===== config.mk =====
export PLATFORM = asap7
export DESIGN_NAME = aesl_deadlock_monitor_gen
export DESIGN_NICKNAME = d
export VERILOG_FILES = /design/src/rtl/aesl_deadlock_monitor_gen.sv
export SDC_FILE = /design/constraint.sdc
export NUM_CORES = 1
export LEC_CHECK = 0
export ABC_CLOCK_PERIOD_IN_PS = 260
export BUFFER_PORTS_ARGS = -buffer_cell BUFx2_ASAP7_75t_R
export CELL_PAD_IN_SITES_DETAIL_PLACEMENT = 0
export CELL_PAD_IN_SITES_GLOBAL_PLACEMENT = 1
export CORE_ASPECT_RATIO = 0.7
export CORE_MARGIN = 3
export CORE_UTILIZATION = 45
export CORNER = BC
export DETAILED_ROUTE_END_ITERATION = 10
export PLACE_DENSITY = 0.79
export SETUP_SLACK_MARGIN = 30.0
export SKIP_LAST_GASP = 1
export SLEW_MARGIN = 5
export SYNTH_ARGS = -nofsm -noshare
export SYNTH_HDL_FRONTEND = slang
export SYNTH_SLANG_ARGS = --single-unit
export TNS_END_PERCENT = 1

===== constraint.sdc =====
# times in ps, capacitances in fF
create_clock -name clock -period 260 [get_ports clock]
set_clock_uncertainty 20 [all_clocks]
set_input_delay 78 -clock clock [delete_from_list [all_inputs] [get_ports clock]]
set_output_delay 78 -clock clock [all_outputs]
set_load 3 [all_outputs]

===== src/rtl/aesl_deadlock_monitor_gen.sv =====
`timescale 1ns/1ps
// aesl_deadlock_monitor_gen
// Region-wide deadlock monitor for the co-simulation harness. It registers the
// raw block condition exactly like the per-instance monitors, and adds a
// persistence filter of THRESH cycles, a sticky deadlock flag, capture of the
// first offending stream, and a saturating stall-duration counter.
module aesl_deadlock_monitor_gen #(
  parameter int NUM_AXIS = 2,
  parameter int NUM_INST = 5,
  parameter int NUM_BLK  = 1,
  parameter int THRESH   = 16,
  parameter int CNT_W    = 16
) (
  input  logic                          clock,
  input  logic                          reset,
  input  logic                          enable,
  input  logic [NUM_AXIS-1:0]           axis_mask,
  input  logic [NUM_AXIS-1:0]           axis_block_sigs,
  input  logic [NUM_INST-1:0]           inst_idle_sigs,
  input  logic [NUM_BLK-1:0]            inst_block_sigs,
  input  logic                          clear,
  output logic                          block,
  output logic                          deadlock,
  output logic [$clog2(NUM_AXIS+1)-1:0] first_idx,
  output logic [CNT_W-1:0]              stall_cycles
);

  localparam int IDX_W = $clog2(NUM_AXIS + 1);
  localparam int THR_W = $clog2(THRESH + 1);

  localparam logic [1:0] ST_IDLE     = 2'd0;
  localparam logic [1:0] ST_SUSPECT  = 2'd1;
  localparam logic [1:0] ST_DEADLOCK = 2'd2;

  // Count value at which one more blocked cycle completes the filter window.
  localparam logic [THR_W-1:0] CNT_LAST  = THR_W'(THRESH - 1);
  localparam logic [THR_W-1:0] CNT_ONE   = THR_W'(1);
  localparam logic [CNT_W-1:0] STALL_MAX = {CNT_W{1'b1}};
  localparam logic [IDX_W-1:0] IDX_INST  = IDX_W'(NUM_AXIS);

  logic                all_idle;
  logic [NUM_AXIS-1:0] axis_hits;
  logic                raw;
  logic                armed_raw;
  logic [IDX_W-1:0]    hit_idx;

  logic                block_q, block_d;
  logic [1:0]          state_q, state_d;
  logic [THR_W-1:0]    cnt_q, cnt_d;
  logic [IDX_W-1:0]    first_idx_q, first_idx_d;
  logic [CNT_W-1:0]    stall_q, stall_d;

  // Raw block condition: something is blocked and the region is not fully idle.
  always_comb begin
    all_idle  = &inst_idle_sigs;
    axis_hits = axis_block_sigs & axis_mask;
    raw       = ~all_idle & ((|axis_hits) | (|inst_block_sigs));
    armed_raw = enable & raw;
    block_d   = raw;
  end

  // Lowest-index enabled blocked stream; NUM_AXIS means only instances blocked.
  always_comb begin
    hit_idx = IDX_INST;
    for (int i = NUM_AXIS - 1; i >= 0; i--) begin
      if (axis_hits[i]) begin
        hit_idx = IDX_W'(i);
      end
    end
  end

  // Persistence filter, sticky deadlock, offender capture and stall counting.
  always_comb begin
    state_d     = state_q;
    cnt_d       = cnt_q;
    first_idx_d = first_idx_q;
    stall_d     = stall_q;
    if (clear) begin
      state_d     = ST_IDLE;
      cnt_d       = '0;
      first_idx_d = '0;
      stall_d     = '0;
    end else begin
      case (state_q)
        ST_IDLE: begin
          if (armed_raw) begin
            first_idx_d = hit_idx;
            cnt_d       = CNT_ONE;
            state_d     = (THRESH == 1) ? ST_DEADLOCK : ST_SUSPECT;
          end
        end
        ST_SUSPECT: begin
          if (!armed_raw) begin
            state_d = ST_IDLE;
            cnt_d   = '0;
          end else if (cnt_q == CNT_LAST) begin
            state_d = ST_DEADLOCK;
            cnt_d   = cnt_q + CNT_ONE;
          end else begin
            cnt_d = cnt_q + CNT_ONE;
          end
        end
        ST_DEADLOCK: begin
          if (stall_q != STALL_MAX) begin
            stall_d = stall_q + 1'b1;
          end
        end
        default: begin
          state_d = ST_IDLE;
          cnt_d   = '0;
        end
      endcase
    end
  end

  // State registers with asynchronous active-low reset.
  always_ff @(posedge clock or negedge reset) begin
    if (!reset) begin
      block_q     <= 1'b0;
      state_q     <= ST_IDLE;
      cnt_q       <= '0;
      first_idx_q <= '0;
      stall_q     <= '0;
    end else begin
      block_q     <= block_d;
      state_q     <= state_d;
      cnt_q       <= cnt_d;
      first_idx_q <= first_idx_d;
      stall_q     <= stall_d;
    end
  end

  assign block        = block_q;
  assign deadlock     = (state_q == ST_DEADLOCK);
  assign first_idx    = first_idx_q;
  assign stall_cycles = stall_q;

endmodule


==> impl_metrics.env, run 1 <==
export IMPL_run_status="completed"
export IMPL_yosysMostFrequentCell="INVx1"
export IMPL_yosysWarnings=1
export IMPL_timing_rr_start="stall_cycles[3]"
export IMPL_ys_seq_elements=26
export IMPL_r2r_slack_ps=35
export IMPL_path_max_fanout=4
export IMPL_finalInstanceArea_um2=30.6
export IMPL_finalNonFillerCells=289
export IMPL_cp_required_ps=162
export IMPL_numCtsBuffers=3
export IMPL_htree_levels=1
export IMPL_synth_comb_area_leader="simple AND/OR/NAND/NOR gates"
export IMPL_yosys_area_share_simple_pct=31.1
export IMPL_post_drt_wl_per_cell_um=2.08
export IMPL_cts_hold_buf=0
export IMPL_vdd_drop_max_mv=4.14
export IMPL_antenna_left=0
export IMPL_hold_start="stall_cycles[15]"
export IMPL_synthXorXnorAreaFrac_pct=0
export IMPL_die_y_um=12.1
export IMPL_slew_violations=0
export IMPL_drt_total_wl_um=600
export IMPL_async_flop_share_pct=100
export IMPL_power_density_nw_per_um2=6720
export IMPL_drive_gt1_share_pct=36.0
export IMPL_synth_area_top_cells="DFFASRHQNx1, AND3x1, AO21x1, INVx1, NAND2x1"
export IMPL_synth_compound_area_share_pct=19.7
export IMPL_nNetsFinal=262
export IMPL_max_cap_viol_count=0
export IMPL_core_area_um2=49.0
export IMPL_grt_pass1_vias=1786
export IMPL_cts_max_path_buffers=2
export IMPL_diodes=0
export IMPL_syn_avg_cell_area_um2=0.142
export IMPL_setup_viol=0
export IMPL_dp_cells=273
export IMPL_start_util_pct=48.7
export IMPL_grt_total_usage_pct=3.95
export IMPL_p_leak_nw=16.9
export IMPL_row_count=21
export IMPL_fin_setup_tns_ps=0
export IMPL_syn2layout_area_growth_pct=28.0
export IMPL_fin_util_pct=62.4
export IMPL_io_buffers=33
export IMPL_max_freq_mhz=4320
export IMPL_synth_top_cell_by_area="DFFASRHQNx1"
export IMPL_ys_seq_area_share_pct=41.3
export IMPL_hold_viol_final=0
export IMPL_grt_max_degree=27
export IMPL_reg2regPathDepth=5
export IMPL_synth_top_cells_by_count="INVx1, DFFASRHQNx1, AND3x1, AO21x1, NAND2x1"
export IMPL_holdPathStages=1
export IMPL_critPathArrivalTime_ps=133
export IMPL_min_path_type="flip-flop to flip-flop"
export IMPL_rsz0062_at_grt="true"
export IMPL_layout_min_cycle_time_ps=231
export IMPL_die_width_um=14.7
export IMPL_ys_types=32
export IMPL_root_buffer="BUFx2"
export IMPL_dr_pass1_iters=4
export IMPL_synthAdderAreaFrac_pct=0
export IMPL_yosysTopAreaCellShare_pct=41.3
export IMPL_path_class="flip-flop to output port"
export IMPL_viasPerCell=6.93
export IMPL_vias=2003
export IMPL_maxSlewHeadroom_pct=72.8
export IMPL_worstSkewPairLatency_ps=38
export IMPL_dp_hpwl_um=467
export IMPL_grt_pass1_wl_um=915
export IMPL_dpl_cell_area_um2=29.1
export IMPL_synthCells=168
export IMPL_drt_iter0_markers=79
export IMPL_reg2reg_to="stall_cycles[10]"
export IMPL_clock_sinks=26
export IMPL_clk_pin_slew_ps=33
export IMPL_ff_latch_area_um2=9.86
export IMPL_cts_tree="done"
export IMPL_holdPathEnd="stall_cycles[15]"
export IMPL_place_congestion=0.573
export IMPL_fp_dieArea_um2=178
export IMPL_nFillCells=279
export IMPL_synth_main_ff_cell="DFFASRHQNx1"
export IMPL_critPathLaunchType="flip-flop"
export IMPL_grt_ovfl_total=0
export IMPL_multiInputGateArea_um2=12.1
export IMPL_syn_area_um2=23.9
export IMPL_worst_pin_slew_ps=87.1
export IMPL_io_pin_count=34
export IMPL_critPathCaptureType="output port"
export IMPL_drcViolationCount=0
export IMPL_finalCritPeriodShare_pct=89.0
## power by group
part / total (mW) / internal (mW) / leakage (nW) / switching [mW]
registers: 0.0899 / 0.0882 / 2.64 / 0.00172
logic: 0.0361 / 0.0136 / 13.9 / 0.0224
clock network: 0.0793 / 0.0332 / 0.283 / 0.0460
total: 0.205 / 0.135 / 16.9 / 0.0702
## state kept, by name, indices dropped and copies added, names as in the netlist
register      flops
stall_cycles     16
cnt_q             5
state_q           2
first_idx         2
block             1
## cells by family (layout without fill, tap and decap cells)
family / after synthesis / after routing
flops: 26 / 26
buf+inv: 34 / 88
simple gates: 72 / 72
compound gates: 35 / 35
other cells: 1 / 26
## critical path: stages, from the launching register on
cell	delay [ps]
DFFASRHQNx1	54
INVx1	20
BUFx2	21
## per-stage QoR
step	hold WS (ps)	setup WS [ps]	total power, mW
3_3_place_gp	22.9	31.4	0.128
2_1_floorplan	19.9	30.4	0.115
5_1_grt	24.5	23.4	0.213
4_1_cts	23.1	27.4	0.206
6_report	22.7	28.6	0.205
3_5_place_dp	23.0	28.8	0.128
## per-layer routing
layer | routed length, µm | vias up | part of all wire (%) | GRT usage, %
M1 | - | 739 | - | -
M2 | 208 | 1081 | 35 | 8.66
M3 | 265 | 155 | 44 | 6.96
M4 | 78 | 28 | 13 | 2.05
M5 | 48 | 0 | 8.0 | 1.79
M6 | 0 | 0 | 0 | 0
M7 | 0 | - | 0 | 0
## cell type report
class / instances / share of cell area (%)
multi-input combinational: 107 / 39.7
sequential: 26 / 32.3
timing repair buffer: 56 / 14.9
inverter: 28 / 4.15
tap: 42 / 4.01
tie: 26 / 3.72
clock buffer: 4 / 1.29
## worst max path at each step
| stage | start | end | slack (ps) | cells past startpoint |
|---|---|---|---|---|
| after global routing | stall_cycles[9] | stall_cycles[9] | 23 | 3 |
| after floorplan | stall_cycles[4] | stall_cycles[10] | 30 | 5 |
| after global placement | stall_cycles[3] | stall_cycles[11] | 31 | 5 |
| after CTS | state_q[1] | deadlock | 27 | 3 |
| final | stall_cycles[7] | stall_cycles[7] | 29 | 2 |
| after detailed placement | stall_cycles[3] | stall_cycles[10] | 29 | 5 |
## what timing repair did
action / CTS / global route
setup endpoints to repair: 13 / 23
hold endpoints to repair: 0 / 0
resized for setup: 2 / 1
gates cloned: 0 / 0
setup buffers: 6 / 6
pin swaps: 1 / 1
## placed cells by master, fill, tap and decap left out, types with 2 or more instances in the layout
master | Yosys | routed
AND2x2 | 2 | 2
AND3x1 | 14 | 14
AND4x1 | 6 | 6
AND4x2 | 3 | 3
AND5x1 | 7 | 7
AO21x1 | 14 | 14
AO31x2 | 4 | 4
AO33x2 | 2 | 2
AOI21x1 | 3 | 3
BUFx2 | 3 | 35
BUFx3 | 0 | 22
BUFx6f | 2 | 2
DFFASRHQNx1 | 26 | 26
INVx1 | 28 | 25
INVx2 | 0 | 3
NAND2x1 | 11 | 11
NAND3x1 | 3 | 3
NOR2x1 | 9 | 9
NOR3x1 | 2 | 2
OA211x2 | 5 | 5
OA221x2 | 3 | 3
OR2x2 | 2 | 2
OR3x1 | 5 | 5
OR4x1 | 3 | 3
OR4x2 | 2 | 2
TIEHIx1 | 1 | 26
No activity file was read; power rests on OpenSTA's default activity.
==> run 2, diff against run 1 <==
--- a/config.mk
+++ b/config.mk
@@ -15,6 +15,7 @@
 export CORNER = BC
 export DETAILED_ROUTE_END_ITERATION = 10
 export PLACE_DENSITY = 0.79
+export REMOVE_ABC_BUFFERS = 1
 export SETUP_SLACK_MARGIN = 30.0
 export SKIP_LAST_GASP = 1
 export SLEW_MARGIN = 5
==> impl_metrics.env, run 2 (same netlist as run 1, synthesis figures left out) <==
export IMPL_run_status="completed"
export IMPL_vias=1948
export IMPL_dp_hpwl_um=476
export IMPL_cts_max_path_buffers=2
export IMPL_clock_sinks=26
export IMPL_finalNonFillerCells=280
export IMPL_p_comb_share_pct=17.7
export IMPL_io_buffers=33
export IMPL_htree_levels=1
export IMPL_max_cap_viol_count=0
export IMPL_numCtsBuffers=3
export IMPL_pwr_share_seq_pct=43.7
export IMPL_vdd_drop_max_mv=3.39
export IMPL_mostFrequentLayoutCell="BUFx2"
export IMPL_grt_pass1_wl_um=918
export IMPL_p_switching_mw=0.0708
export IMPL_nNetsFinal=253
export IMPL_rsz0062_at_grt="true"
export IMPL_worstSkewPairLatency_ps=38
export IMPL_core_area_um2=49.0
export IMPL_min_path_type="flip-flop to flip-flop"
export IMPL_viasPerCell=6.96
export IMPL_p_sw_share_pct=34.3
export IMPL_path_class="flip-flop to flip-flop"
export IMPL_finalInstanceArea_um2=29.8
export IMPL_root_buffer="BUFx2"
export IMPL_place_congestion=0.561
export IMPL_syn2layout_area_growth_pct=24.8
export IMPL_start_util_pct=48.7
export IMPL_die_y_um=12.1
export IMPL_p_total_mw=0.206
export IMPL_grt_pass1_vias=1761
export IMPL_layout_common_cells="BUFx2, INVx1, DFFASRHQNx1, TIEHIx1"
export IMPL_slew_violations=0
export IMPL_maxSlewHeadroom_pct=72.9
export IMPL_diodes=0
export IMPL_drive_gt1_share_pct=32.8
export IMPL_fin_setup_tns_ps=0
export IMPL_layout_min_cycle_time_ps=237
export IMPL_grt_ovfl_total=0
export IMPL_finalCritPeriodShare_pct=91.0
export IMPL_drt_iter0_markers=46
export IMPL_critical_path_startpoint="stall_cycles[9]"
export IMPL_power_density_nw_per_um2=6920
export IMPL_critPathCaptureType="flip-flop"
export IMPL_cp_required_ps=265
export IMPL_dr_pass1_iters=4
export IMPL_drt_m2_wl_um=219
export IMPL_dp_cells=269
export IMPL_drt_total_wl_um=599
export IMPL_grt_max_degree=27
export IMPL_io_pin_count=34
export IMPL_path_max_fanout=23
export IMPL_grt_total_usage_pct=3.97
export IMPL_timing_rr_start="stall_cycles[9]"
export IMPL_antenna_left=0
export IMPL_dpl_cell_area_um2=28.6
export IMPL_worst_pin_slew_ps=86.7
export IMPL_critPathArrivalTime_ps=242
export IMPL_wl_m3_um=255
export IMPL_hold_start="stall_cycles[15]"
export IMPL_internal_power_mw=0.135
export IMPL_pwr_share_clk_pct=38.7
export IMPL_hold_viol_final=0
export IMPL_setup_viol=0
export IMPL_post_drt_wl_per_cell_um=2.14
export IMPL_cts_tree="done"
export IMPL_die_width_um=14.7
export IMPL_wl_m4_um=84
export IMPL_row_count=21
export IMPL_critPathLaunchType="flip-flop"
export IMPL_p_leak_nw=15.4
export IMPL_fp_dieArea_um2=178
export IMPL_drcViolationCount=0
export IMPL_clk_pin_slew_ps=33
export IMPL_max_freq_mhz=4230
export IMPL_largest_reg_flops=16
-- run 2: cell types whose count changed in the layout (fill, tap and decap cells not counted) --
| cell | change |
|---|---|
| INVx1 | +2 |
| AND2x4 | +1 |
| BUFx3 | -9 |
| AND2x2 | -1 |
| INVx2 | -2 |
-- run 2: per-layer routing --
metal / share of wire [%] / up-vias / global-route usage, %
M1: - / 721 / -
M2: 37 / 1045 / 9.01
M3: 43 / 157 / 6.86
M4: 14 / 25 / 2.26
M5: 6.5 / 0 / 1.46
M6: 0 / 0 / 0
M7: 0 / - / 0
-- run 2: timing repair --
action                                  in CTS  in global routing
endpoints found under the setup margin      14                 25
setup buffers                                5                  2
hold buffers                                 0                  0
gates resized for setup                      5                  0
-- run 2: power groups by stage --
stage               clock network, mW  registers, mW  logic, mW
floorplan                           0         0.0934     0.0197
global placement                    0         0.0932     0.0351
detailed placement                  0         0.0932     0.0355
CTS                            0.0796         0.0901     0.0365
global route                   0.0836         0.0902     0.0387
finish                         0.0797         0.0901     0.0364
-- run 2: metrics by stage --
step	hold WS [ps]	utilization (%)	setup WS [ps]
after floorplan	19.5	-	10.3
after global placement	23.6	58.5	31.4
after detailed placement	24.0	58.5	29.2
after CTS	24.2	60.5	25.3
after global routing	24.7	60.8	20.2
final	24.6	60.8	23.3
-- run 2: area by class of cell --
| type | count | area, µm² |
|---|---|---|
| sequential | 26 | 9.86 |
| inverter | 28 | 1.24 |
| multi-input combinational | 107 | 12.2 |
| tap | 42 | 1.22 |
| tie | 26 | 1.14 |
| timing repair buffer | 47 | 3.76 |
| fill | 288 | 19.2 |
| clock buffer | 4 | 0.394 |
-- run 2: worst max-delay path, stage by stage (launching register included) --
cell	delay [ps]
DFFASRHQNx1	62
OR3x1	32
OR5x2	40
BUFx6f	22
NAND3x1	21
AND3x1	20
-- run 2: path summary, 6_finish.rpt --
path	end	slack, ps	cells after the start
worst max-delay path	stall_cycles[3]	23	5
max in group asynchronous	stall_cycles[6]	171	1
min in group asynchronous	cnt_q[1]	26	1
worst max register to register	stall_cycles[3]	23	5
worst min-delay path	stall_cycles[15]	25	1
worst min register to register	stall_cycles[15]	25	1
==> run 3, diff against run 2 <==
--- a/config.mk
+++ b/config.mk
@@ -5,7 +5,7 @@
 export SDC_FILE = /design/constraint.sdc
 export NUM_CORES = 1
 export LEC_CHECK = 0
-export ABC_CLOCK_PERIOD_IN_PS = 260
+export ABC_CLOCK_PERIOD_IN_PS = 225
 export BUFFER_PORTS_ARGS = -buffer_cell BUFx2_ASAP7_75t_R
 export CELL_PAD_IN_SITES_DETAIL_PLACEMENT = 0
 export CELL_PAD_IN_SITES_GLOBAL_PLACEMENT = 1
@@ -14,7 +14,7 @@
 export CORE_UTILIZATION = 45
 export CORNER = BC
 export DETAILED_ROUTE_END_ITERATION = 10
-export PLACE_DENSITY = 0.79
+export PLACE_DENSITY = 0.83
 export REMOVE_ABC_BUFFERS = 1
 export SETUP_SLACK_MARGIN = 30.0
 export SKIP_LAST_GASP = 1
==> constraint.sdc (replaced) <==
# times in ps, capacitances in fF
create_clock -name clock -period 225 [get_ports clock]
set_clock_uncertainty 20 [all_clocks]
set_input_delay 67.5 -clock clock [delete_from_list [all_inputs] [get_ports clock]]
set_output_delay 67.5 -clock clock [all_outputs]
set_load 3 [all_outputs]
==> impl_metrics.env, run 3 (same netlist as run 1, synthesis figures left out) <==
export IMPL_row_count=21
export IMPL_io_pin_count=34
export IMPL_drive_gt1_share_pct=39.6
export IMPL_largest_reg_flops=16
export IMPL_critPathArrivalTime_ps=227
export IMPL_io_buffers=33
export IMPL_fp_dieArea_um2=178
export IMPL_finalNonFillerCells=297
export IMPL_drt_iter0_markers=42
export IMPL_path_max_fanout=14
export IMPL_drcViolationCount=0
export IMPL_layout_min_cycle_time_ps=222
export IMPL_timing_rr_start="stall_cycles[11]"
export IMPL_antenna_left=0
export IMPL_clock_sinks=26
export IMPL_critPathLaunchType="flip-flop"
export IMPL_path_class="flip-flop to flip-flop"
export IMPL_fin_util_pct=64.3
export IMPL_rsz0062_at_grt="true"
export IMPL_r2r_slack_ps=3
export IMPL_pre_cts_ws_ps=5.75
export IMPL_hold_viol_final=0
export IMPL_htree_levels=1
export IMPL_p_leak_nw=18.3
export IMPL_max_cap_viol_count=0
export IMPL_crit_path_end="stall_cycles[5]"
export IMPL_worstSkewPairLatency_ps=40
export IMPL_numCtsBuffers=3
export IMPL_dp_hpwl_um=470
export IMPL_reg2reg_to="stall_cycles[5]"
export IMPL_root_buffer="BUFx2"
export IMPL_setup_viol=0
export IMPL_mostFrequentLayoutCell="BUFx3"
export IMPL_worst_pin_slew_ps=86.0
export IMPL_setup_ws_ps=3.12
export IMPL_layout_common_cells="BUFx3, BUFx2, DFFASRHQNx1, TIEHIx1, INVx1"
export IMPL_cp_required_ps=230
export IMPL_grt_total_usage_pct=4.09
export IMPL_maxSlewHeadroom_pct=73.1
export IMPL_syn2layout_area_growth_pct=31.9
export IMPL_grt_max_degree=27
export IMPL_grt_ovfl_total=0
export IMPL_viasPerCell=6.64
export IMPL_diodes=0
export IMPL_drt_total_wl_um=601
export IMPL_max_freq_mhz=4510
export IMPL_min_path_type="input pin to asynchronous set/reset pin"
export IMPL_critical_path_startpoint="stall_cycles[11]"
export IMPL_dr_pass1_iters=3
export IMPL_dp_cells=284
export IMPL_cts_tree="done"
export IMPL_grt_pass1_wl_um=954
export IMPL_place_congestion=0.552
export IMPL_critPathCaptureType="flip-flop"
export IMPL_cts_max_path_buffers=2
export IMPL_post_drt_wl_per_cell_um=2.02
export IMPL_run_status="completed"
export IMPL_grt_pass1_vias=1900
export IMPL_die_y_um=12.1
export IMPL_clk_pin_slew_ps=36
export IMPL_slew_violations=0
export IMPL_finalCritPeriodShare_pct=98.6
export IMPL_vdd_drop_max_mv=2.94
export IMPL_nFillCells=292
export IMPL_core_area_um2=49.0
export IMPL_vias=1972
export IMPL_p_total_mw=0.225
export IMPL_power_density_nw_per_um2=7130
export IMPL_nNetsFinal=270
export IMPL_die_width_um=14.7
export IMPL_start_util_pct=48.7
export IMPL_reg2regPathDepth=5
run 3: changes by cell type in the layout (fill, tap and decap cells not counted), sizes merged:
cell  before  now
INV       28   29
BUF       51   67
run 3: metal layers:
metal	track usage (%)	wire, µm
M6	0	0
M7	0	0
M3	7.66	274
M5	1.05	26
M4	2.50	84
M2	8.83	216
run 3: how the worst min path moves through the flow:
stage / start / to / slack [ps] / cells past startpoint
after global routing: reset / stall_cycles[9] / 14 / 1
after detailed placement: stall_cycles[15] / stall_cycles[15] / 25 / 1
after global placement: stall_cycles[15] / stall_cycles[15] / 24 / 1
final: reset / cnt_q[3] / 14 / 1
after floorplan: stall_cycles[15] / stall_cycles[15] / 19 / 1
after CTS: reset / cnt_q[3] / 18 / 1
run 3: repair_timing:
action                                  4_1_cts  5_1_grt
hold buffers                                  0        0
setup buffers                                 8        1
pin swaps                                     0        2
resized for setup                            10        6
endpoints found under the setup margin       35       36
run 3: critical path: stages, from the launching register on:
cell and delay [ps]:
DFFASRHQNx1 54, OR3x1 29, OR5x2 44, BUFx6f 20, NAND3x1 17, AND3x1 20
run 3: area by class of cell:
cell class / instances / area [µm²] / share of cell area (%)
Timing Repair Buffer: 64 / 5.41 / 17.2
Tie cell: 26 / 1.14 / 3.61
Multi-Input combinational cell: 107 / 12.3 / 38.9
Clock buffer: 3 / 0.219 / 0.694
Tap cell: 42 / 1.22 / 3.89
Clock inverter: 1 / 0.0729 / 0.231
Inverter: 28 / 1.31 / 4.17
Sequential cell: 26 / 9.86 / 31.3
run 3: report_power, final:
group,internal (mW),leakage (nW),switching (mW)
Clock,0.0211,0.179,0.0559
Sequential,0.102,2.64,0.00203
Combinational,0.0171,15.5,0.0265
Total,0.140,18.3,0.0845
run 3: metrics by stage:
stage	hold slack, ps	instance area (µm²)	TNS (ps)
after floorplan	19.5	24.3	-277
after global placement	24.2	30.0	0
after detailed placement	24.6	30.0	0
after CTS	17.5	31.2	0
after global routing	14.3	31.5	-0.609
final	14.1	31.5	0
